File: src/rtl/data_memory_arbiter_pkg.sv
// Shared types for the data memory arbiter: the per-requester request bundle
// and the arbitration state.
package data_memory_arbiter_pkg;

   localparam int DATA_BITS  = 10;
   localparam int MAX_ADDR_W = 30;

   typedef enum logic {
      ST_ARB    = 1'b0,
      ST_LOCKED = 1'b1
   } arb_state_t;

   typedef struct packed {
      logic [MAX_ADDR_W-1:0] addr;
      logic                  wren;
      logic [3:0]            byteena;
      logic [31:0]           wdata;
      logic                  lock;
   } mem_req_t;

   function automatic int wrap_inc(input int idx, input int n);
      return (idx + 1 >= n) ? 0 : idx + 1;
   endfunction

endpackage

File: src/rtl/data_memory_arbiter_rr_arbiter.sv
// Combinational round-robin arbiter: one-hot grant to the first set request
// found searching circularly upward from i_ptr.
module data_memory_arbiter_rr_arbiter #(
   parameter int NUM_REQ = 2,
   parameter int PTR_W   = 1
) (
   input  logic [NUM_REQ-1:0] i_req,
   input  logic [PTR_W-1:0]   i_ptr,
   output logic [NUM_REQ-1:0] o_grant
);

   localparam int SUM_W = PTR_W + 1;

   logic [SUM_W-1:0] w_sum;
   logic [PTR_W-1:0] w_idx;
   logic             w_found;

   // NOTE: every variable gets a default before the loop so no path leaves it unassigned (no latch).
   always_comb begin
      o_grant = '0;
      w_found = 1'b0;
      w_sum   = '0;
      w_idx   = '0;
      for (int k = 0; k < NUM_REQ; k++) begin
         w_sum = {1'b0, i_ptr} + SUM_W'(k);
         if (w_sum >= SUM_W'(NUM_REQ)) begin
            w_sum = w_sum - SUM_W'(NUM_REQ);
         end
         w_idx = w_sum[PTR_W-1:0];
         if (!w_found && i_req[w_idx]) begin
            o_grant[w_idx] = 1'b1;
            w_found        = 1'b1;
         end
      end
   end

endmodule

File: src/rtl/data_memory_arbiter.sv
// Round-robin arbiter sharing one single-port data memory between NUM_REQ
// requesters, with a bus lock for atomic read-modify-write sequences.
module data_memory_arbiter
   import data_memory_arbiter_pkg::*;
#(
   parameter int NUM_REQ    = 2,
   parameter int ADDR_WIDTH = DATA_BITS - 2
) (
   input  logic                               i_clock,
   input  logic                               i_reset_n,
   input  logic [NUM_REQ-1:0]                 i_req_valid,
   output logic [NUM_REQ-1:0]                 o_req_ready,
   input  logic [NUM_REQ-1:0][ADDR_WIDTH-1:0] i_req_addr,
   input  logic [NUM_REQ-1:0]                 i_req_wren,
   input  logic [NUM_REQ-1:0][3:0]            i_req_byteena,
   input  logic [NUM_REQ-1:0][31:0]           i_req_wdata,
   input  logic [NUM_REQ-1:0]                 i_req_lock,
   output logic [NUM_REQ-1:0]                 o_resp_valid,
   output logic [31:0]                        o_resp_rdata,
   output logic [ADDR_WIDTH-1:0]              o_mem_address,
   output logic [3:0]                         o_mem_byteena,
   output logic [31:0]                        o_mem_data,
   output logic                               o_mem_wren,
   input  logic [31:0]                        i_mem_q
);

   localparam int PTR_W = $clog2(NUM_REQ);

   arb_state_t         r_state;
   logic [PTR_W-1:0]   r_rr_ptr;
   logic [PTR_W-1:0]   r_lock_owner;
   logic [NUM_REQ-1:0] r_resp_valid;
   logic [31:0]        r_resp_rdata;

   mem_req_t           w_req [NUM_REQ];
   mem_req_t           w_sel;
   logic [NUM_REQ-1:0] w_arb_grant;
   logic [NUM_REQ-1:0] w_owner_oh;
   logic [NUM_REQ-1:0] w_grant;
   logic [PTR_W-1:0]   w_grant_idx;
   logic               w_handshake;
   logic               w_unused_addr;

   always_comb begin
      for (int i = 0; i < NUM_REQ; i++) begin
         w_req[i] = '{addr:    MAX_ADDR_W'(i_req_addr[i]),
                      wren:    i_req_wren[i],
                      byteena: i_req_byteena[i],
                      wdata:   i_req_wdata[i],
                      lock:    i_req_lock[i]};
      end
   end

   data_memory_arbiter_rr_arbiter #(
      .NUM_REQ (NUM_REQ),
      .PTR_W   (PTR_W)
   ) u_rr_arbiter (
      .i_req   (i_req_valid),
      .i_ptr   (r_rr_ptr),
      .o_grant (w_arb_grant)
   );

   // Grant is forced low while reset is asserted so ready and the memory
   // drive fall to zero asynchronously together with the registered outputs.
   always_comb begin
      w_owner_oh               = '0;
      w_owner_oh[r_lock_owner] = 1'b1;
      if (!i_reset_n) begin
         w_grant = '0;
      end else if (r_state == ST_LOCKED) begin
         w_grant = w_owner_oh & i_req_valid;
      end else begin
         w_grant = w_arb_grant;
      end
   end

   always_comb begin
      w_sel       = '0;
      w_grant_idx = '0;
      for (int i = 0; i < NUM_REQ; i++) begin
         if (w_grant[i]) begin
            w_sel       = w_req[i];
            w_grant_idx = PTR_W'(i);
         end
      end
   end

   assign w_handshake   = |w_grant;
   assign o_req_ready   = w_grant;
   assign o_mem_address = w_sel.addr[ADDR_WIDTH-1:0];
   assign o_mem_byteena = w_sel.byteena;
   assign o_mem_data    = w_sel.wdata;
   assign o_mem_wren    = w_handshake & w_sel.wren;
   assign w_unused_addr = ^w_sel.addr;

   // NOTE: all state uses non-blocking assignments so each flop samples pre-edge values.
   always_ff @(posedge i_clock or negedge i_reset_n) begin
      if (!i_reset_n) begin
         r_state      <= ST_ARB;
         r_rr_ptr     <= '0;
         r_lock_owner <= '0;
         r_resp_valid <= '0;
         r_resp_rdata <= '0;
      end else begin
         r_resp_valid <= w_grant;
         if (w_handshake) begin
            r_rr_ptr <= PTR_W'(wrap_inc(int'(w_grant_idx), NUM_REQ));
            if (!w_sel.wren) begin
               r_resp_rdata <= i_mem_q;
            end
         end
         case (r_state)
            ST_ARB: begin
               if (w_handshake && w_sel.lock) begin
                  r_state      <= ST_LOCKED;
                  r_lock_owner <= w_grant_idx;
               end
            end
            ST_LOCKED: begin
               if (w_handshake && !w_sel.lock) begin
                  r_state <= ST_ARB;
               end
            end
            default: r_state <= ST_ARB;
         endcase
      end
   end

   assign o_resp_valid = r_resp_valid;
   assign o_resp_rdata = r_resp_rdata;

endmodule

File: config.mk
export PLATFORM = asap7
export DESIGN_NAME = data_memory_arbiter
export DESIGN_NICKNAME = d
export VERILOG_FILES = /design/src/rtl/data_memory_arbiter_pkg.sv /design/src/rtl/data_memory_arbiter_rr_arbiter.sv /design/src/rtl/data_memory_arbiter.sv
export SDC_FILE = /design/constraint.sdc
export NUM_CORES = 1
export LEC_CHECK = 0
export ABC_AREA = 0
export BUFFER_PORTS_ARGS = -buffer_cell BUFx2_ASAP7_75t_R
export CAP_MARGIN = 40
export CORE_UTILIZATION = 39
export CORNER = BC
export CTS_CLUSTER_DIAMETER = 15
export DETAILED_ROUTE_END_ITERATION = 16
export GPL_TIMING_DRIVEN = 0
export PLACE_DENSITY = 0.79
export SETUP_SLACK_MARGIN = 15.0
export SYNTH_ARGS = -nofsm -noshare
export SYNTH_HDL_FRONTEND = slang
export SYNTH_SLANG_ARGS = --single-unit
File: constraint.sdc
# times in ps, capacitances in fF
create_clock -name i_clock -period 180 [get_ports i_clock]
set_clock_uncertainty 5 [all_clocks]
set_input_delay 18 -clock i_clock [delete_from_list [all_inputs] [get_ports i_clock]]
set_output_delay 18 -clock i_clock [all_outputs]
set_load 10 [all_outputs]
==> impl_metrics.ini, run 1 <==
[synthesis]
synth.cell_area_um2 = 35.6
synth.distinct_cells = 23
synth-xor-area-share = 0
ys_seq_area_frac = 0.394
synth.avg_cell_area_um2 = 0.156
synthesis.yosys.warnings = 1
synth_simple_gate_area_frac = 0.0123
ys_ff_latch = 37
synth_comb_area_leader = compound AO/OA/AOI/OAI gates
synth_compound_area_frac = 0.478
synthAdderAreaFrac = 0
synthesis.instances = 228
async_reset_ff_frac = 1.00
synth-main-ff-cell = DFFASRHQNx1

[sta]
setup_viol = 80
fin_ws_ps = -64.2
worst_pin_slew_ps = 129
fin_hold_ws_ps = 3.93
min_period_ps = 244
timing.final.crit_share = 1.36
hold_viol = 0
rsz0062_at_grt = true
fmax_mhz = 4090
finalMaxSlewViolations = 0
timing.slew.headroom = 0.598

[final_layout]
area_delta_synth_final_pct = 90.3
fill_cells = 465
drive_gt1_frac = 0.734
diodes = 0
layout.cells.most_common = BUFx2
fin_util = 0.754
layout_common_cells = BUFx2, BUFx6f, AO22x2
layout.nets = 698
instances_no_fill = 641

[routing]
postRouteAntennaNets = 0
dr.pass1.iters = 4
drt_iter0_markers = 101
routedWlPerCell_um = 2.01
wl_um = 1290
top_layer_used = M5
wl_m3_um = 602
wl_m2_um = 414
m4_length_um = 164
drc_errors = 0
vias = 4039
vias_per_cell = 6.30

[worst_setup_path]
cp_max_fo = 10
arrival_ps = 221
crit_required_ps = 157
end_kind = output pin
start_kind = register
path_class = reg2out

[global_route]
grt.total_usage = 0.115
grt_pass1_vias = 4083
grt_first_pass_wirelength_um = 2000
grt_max_degree = 38
globalRouteOverflowTotal = 0

[placed_design]
dpl_worst_slack_ps = -91.3
portBuffers = 208
place_hpwl_um = 925
place_inst = 542
place.gp.congestion = 0.627

[clock_network]
cts_buffers = 5
root_buffer = BUFx2
clk_pin_slew_ps = 28
clock_latency_ps = 40
htree_levels = 2
numClockSinks = 37
cts_tree = built
clockBufferDepth = 2

[die]
die_w_um = 11.6
core_area_um2 = 89.8
ios = 209
die_h_um = 11.6
rows = 35
fp.dieArea_um2 = 133
start_util = 0.396

[status]
outcome = complete, but fails checks
violations = setup timing

[power]
peakVddDrop_mv = 13.2
total_power_mw = 2.77
power_density_mw_per_mm2 = 40900
p_leak_nw = 36.5

[run]
cap_violations = 0

[hold_path]
hold_class = in2async
[path summary, 6_finish.rpt]
path | from | endpoint | slack [ps] | depth (start not counted)
worst max-delay path | r_state$_DFF_PN0_ | o_mem_data[23] | -64 | 7
worst min-delay path | i_reset_n | o_resp_rdata[10]$_DFFE_PN0P_ | 4 | 2
worst max register to register | r_state$_DFF_PN0_ | o_resp_rdata[9]$_DFFE_PN0P_ | -47 | 8
worst min register to register | o_resp_rdata[3]$_DFFE_PN0P_ | o_resp_rdata[3]$_DFFE_PN0P_ | 49 | 2
max in group asynchronous | i_reset_n | o_resp_rdata[6]$_DFFE_PN0P_ | 134 | 2
min in group i_clock | i_mem_q[3] | o_resp_rdata[3]$_DFFE_PN0P_ | 6 | 4
[area by class of cell]
cell class	count	area, um^2	share of cell area
clock buffer	7	0.773	0.0114
multi-input combinational	124	18.2	0.268
timing repair buffer	298	25.9	0.383
tap	70	2.04	0.0302
inverter	41	1.85	0.0274
buffer	26	3.18	0.0470
sequential	37	14.0	0.207
tie	37	1.62	0.0239
clock inverter	1	0.102	0.00151
[per-layer routing]
layer,vias to the layer above,track usage
M1,1499,-
M2,2070,0.235
M3,340,0.217
M4,130,0.0606
M5,0,0.0545
M6,0,0
M7,-,0
[metrics by stage]
stage / TNS (ps) / area [um^2]
floorplan: -663 / 38.0
global placement: -6210 / 55.2
detailed placement: -6352 / 55.2
CTS: -4095 / 66.6
global route: -4710 / 67.7
finish: -4288 / 67.7
[registers in the layout, summed over array words and instances, names as in the netlist]
signal / cells
o_resp_rdata: 32
o_resp_valid: 2
r_lock_owner: 1
r_rr_ptr: 1
r_state: 1
[cells in the mapped netlist (3+ instances only)]
| master | instances | area (um^2) |
|---|---|---|
| AO21x1 | 3 | 0.262 |
| BUFx6f | 3 | 0.437 |
| BUFx2 | 16 | 1.17 |
| AO22x2 | 11 | 1.60 |
| INVx1 | 40 | 1.75 |
| DFFASRHQNx1 | 37 | 14.0 |
| OA21x2 | 3 | 0.306 |
| AOI221x1 | 32 | 6.53 |
| BUFx3 | 6 | 0.525 |
| AO21x2 | 30 | 3.06 |
| AO22x1 | 35 | 4.59 |
[cell families after synthesis]
logic type | Yosys count
flip-flops | 37
AO/OA/AOI/OAI | 118
AND/OR/NAND/NOR | 5
other | 1
buffers and inverters | 67
[repair_timing]
action	in CTS	in global routing
setup buffers	15	4
cloned	5	0
resized for setup	147	22
endpoints found under the setup margin	83	82
pin swaps	10	6
hold endpoints to repair	71	0
hold buffers	67	0
[critical path, stage by stage, from the launching register on]
cell	delay (ps)
DFFASRHQNx1	56
AND2x2	21
AO221x2	28
INVx4	11
BUFx6f	14
BUFx12f	13
AO22x2	18
BUFx6f	16
[where the power goes]
group,internal (mW),switching (mW)
sequential,0.504,0.106
clock,0.105,0.114
combinational,0.779,1.16
(Power assumes the default switching activity.)
==> run 2: changes to the inputs <==
--- a/config.mk
+++ b/config.mk
@@ -8,12 +8,14 @@
 export ABC_AREA = 0
 export BUFFER_PORTS_ARGS = -buffer_cell BUFx2_ASAP7_75t_R
 export CAP_MARGIN = 40
-export CORE_UTILIZATION = 39
+export CELL_PAD_IN_SITES_DETAIL_PLACEMENT = 1
+export CELL_PAD_IN_SITES_GLOBAL_PLACEMENT = 1
+export CORE_UTILIZATION = 28
 export CORNER = BC
 export CTS_CLUSTER_DIAMETER = 15
 export DETAILED_ROUTE_END_ITERATION = 16
 export GPL_TIMING_DRIVEN = 0
-export PLACE_DENSITY = 0.79
+export PLACE_DENSITY_LB_ADDON = 0.1
 export SETUP_SLACK_MARGIN = 15.0
 export SYNTH_ARGS = -nofsm -noshare
 export SYNTH_HDL_FRONTEND = slang
==> run 2 against run 1 <==
Net effect:
- the run still ends with setup timing unresolved
- clock power is 10% lower
- first-iteration DRC count is 50% lower
- die area is 32% higher
- combinational power hardly changed
- maximum frequency is 2.4% higher
- worst setup slack better by 5.8 ps
- global-route usage is 2.3 points lower
- routed wire length is 4.2% higher
- flip-flop and latch count stayed put
- critical endpoint is now o_mem_data[25]
==> impl_metrics.ini, run 2 (synthesis gave the netlist of run 1 again) <==
[status]
outcome = complete, but fails checks
violations = setup timing

[final_layout]
diodes = 0
layout_common_cells = BUFx2, BUFx6f, AO22x2
seqCellArea_um2 = 14.0
drive_gt1_frac = 0.734
fill_cells = 956
layout.nets = 703
largest_register_ffs = 32
multi_input_area_um2 = 18.2
fin_util = 0.553
area_delta_synth_final_pct = 93.4
layout.cells.most_common = BUFx2

[clock_network]
clk_pin_slew_ps = 16
cts_buffers = 5
clock_latency_ps = 41
cts_tree = built
clockBufferDepth = 2
numClockSinks = 37
root_buffer = BUFx4
htree_levels = 2

[sta]
hold_viol = 0
finalMaxSlewViolations = 0
min_period_ps = 238
setup_viol = 80
setup_tns_ps = -3763
fmax_mhz = 4200
fin_hold_ws_ps = 7.05
worst_pin_slew_ps = 121
timing.final.crit_share = 1.32
timing.slew.headroom = 0.622
fin_ws_ps = -58.4
rsz0062_at_grt = true

[worst_setup_path]
r2r-end = o_resp_rdata[29]$_DFFE_PN0P_
r2r-start = r_state$_DFF_PN0_
start_kind = register
arrival_ps = 215
cp_max_fo = 10
end_kind = output pin
path_class = reg2out
r2r_slack_ps = -39
crit_required_ps = 157
reg2reg_depth = 9

[die]
ios = 209
die_h_um = 13.3
start_util = 0.286
core_area_um2 = 124
rows = 41
die_w_um = 13.3
fp.dieArea_um2 = 176

[hold_path]
min-delay-start = i_req_lock[0]
holdPathStages = 4
hold_class = in2reg
min_to = r_lock_owner$_DFFE_PN0P_

[routing]
drc_errors = 0
drt_iter0_markers = 50
routedWlPerCell_um = 2.04
dr.pass1.iters = 4
vias = 3874
vias_per_cell = 5.90
postRouteAntennaNets = 0
wl_um = 1340

[power]
power_density_mw_per_mm2 = 40100
power_frac_clock = 0.071
total_power_mw = 2.76
p_leak_nw = 37.6
p_sw_mw = 1.36
switching_share = 0.491
seqPwrFrac = 0.220
peakVddDrop_mv = 19.3
internal-power_mw = 1.40
combPwrFrac = 0.709

[global_route]
globalRouteOverflowTotal = 0
grt.total_usage = 0.0914
grt_pass1_vias = 4129
grt_first_pass_wirelength_um = 2090
grt_max_degree = 38

[run]
cap_violations = 0

[placed_design]
place.gp.congestion = 0.540
place_hpwl_um = 974
dpl_worst_slack_ps = -94.2
portBuffers = 208
==> run 2: cell types whose count changed in the layout (fill, tap and decap cells not counted) <==
| cell | previous run | this run |
|---|---|---|
| BUFx3 | 19 | 22 |
| BUFx4 | 0 | 5 |
| BUFx6f | 56 | 70 |
| INVx2 | 1 | 0 |
| INVx1 | 39 | 40 |
| BUFx4f | 13 | 1 |
| INVx5 | 1 | 0 |
| BUFx2 | 238 | 234 |
| BUFx12 | 1 | 0 |
==> run 2: timing repair <==
item,CTS,global route
gates resized for setup,181,7
setup buffers,20,1
endpoints found under the hold margin,71,0
setup endpoints to repair,83,83
gates cloned,5,3
pin swaps,4,0
hold buffers,67,0
==> run 2: layer usage <==
metal	track usage	part of all wire	vias to the layer above	routed length (um)
M6	0	0	0	0
M7	0	0	-	0
M2	0.172	0.34	1967	454
M4	0.0533	0.11	131	146
M1	-	-	1508	-
M5	0.0457	0.083	0	111
M3	0.180	0.47	268	628
==> run 2: worst max path at each step <==
stage,slack (ps),end,start
global placement,-94,o_mem_data[16],i_reset_n
finish,-58,o_mem_data[25],r_state$_DFF_PN0_
floorplan,-16,o_mem_address[1],r_state$_DFF_PN0_
detailed placement,-94,o_mem_data[16],i_reset_n
CTS,-59,o_mem_data[16],r_state$_DFF_PN0_
global route,-63,o_mem_data[30],r_state$_DFF_PN0_
==> run 2: worst max-delay path: stages, from the launching register on <==
cell and delay, ps:
DFFASRHQNx1 50, AND2x2 20, AO221x2 28, INVx4 12, BUFx12f 14, BUFx12f 12, AO22x2 17, BUFx6f 16
==> run 2: power by group through the flow <==
stage / Sequential [mW] / Combinational [mW] / Clock, mW
final: 0.607 / 1.96 / 0.197
after global routing: 0.616 / 2.02 / 0.208
after CTS: 0.608 / 1.94 / 0.202
after detailed placement: 0.622 / 1.65 / 0
after global placement: 0.618 / 1.65 / 0
after floorplan: 0.607 / 1.29 / 0
==> run 2: layout make-up <==
cell class	instances	area share
plain buffers	26	0.0479
clock buffers	7	0.0110
inverters	41	0.0267
multi-input cells	124	0.264
flip-flops and latches	37	0.204
well taps	82	0.0347
tie cells	37	0.0235
repair buffers	303	0.388
==> run 2: through the flow <==
stage          cell area, um^2  instances
2_1_floorplan             38.0        264
3_3_place_gp              55.6        554
3_5_place_dp              55.6        554
4_1_cts                   68.1        653
5_1_grt                   68.8        657
6_report                  68.8        657
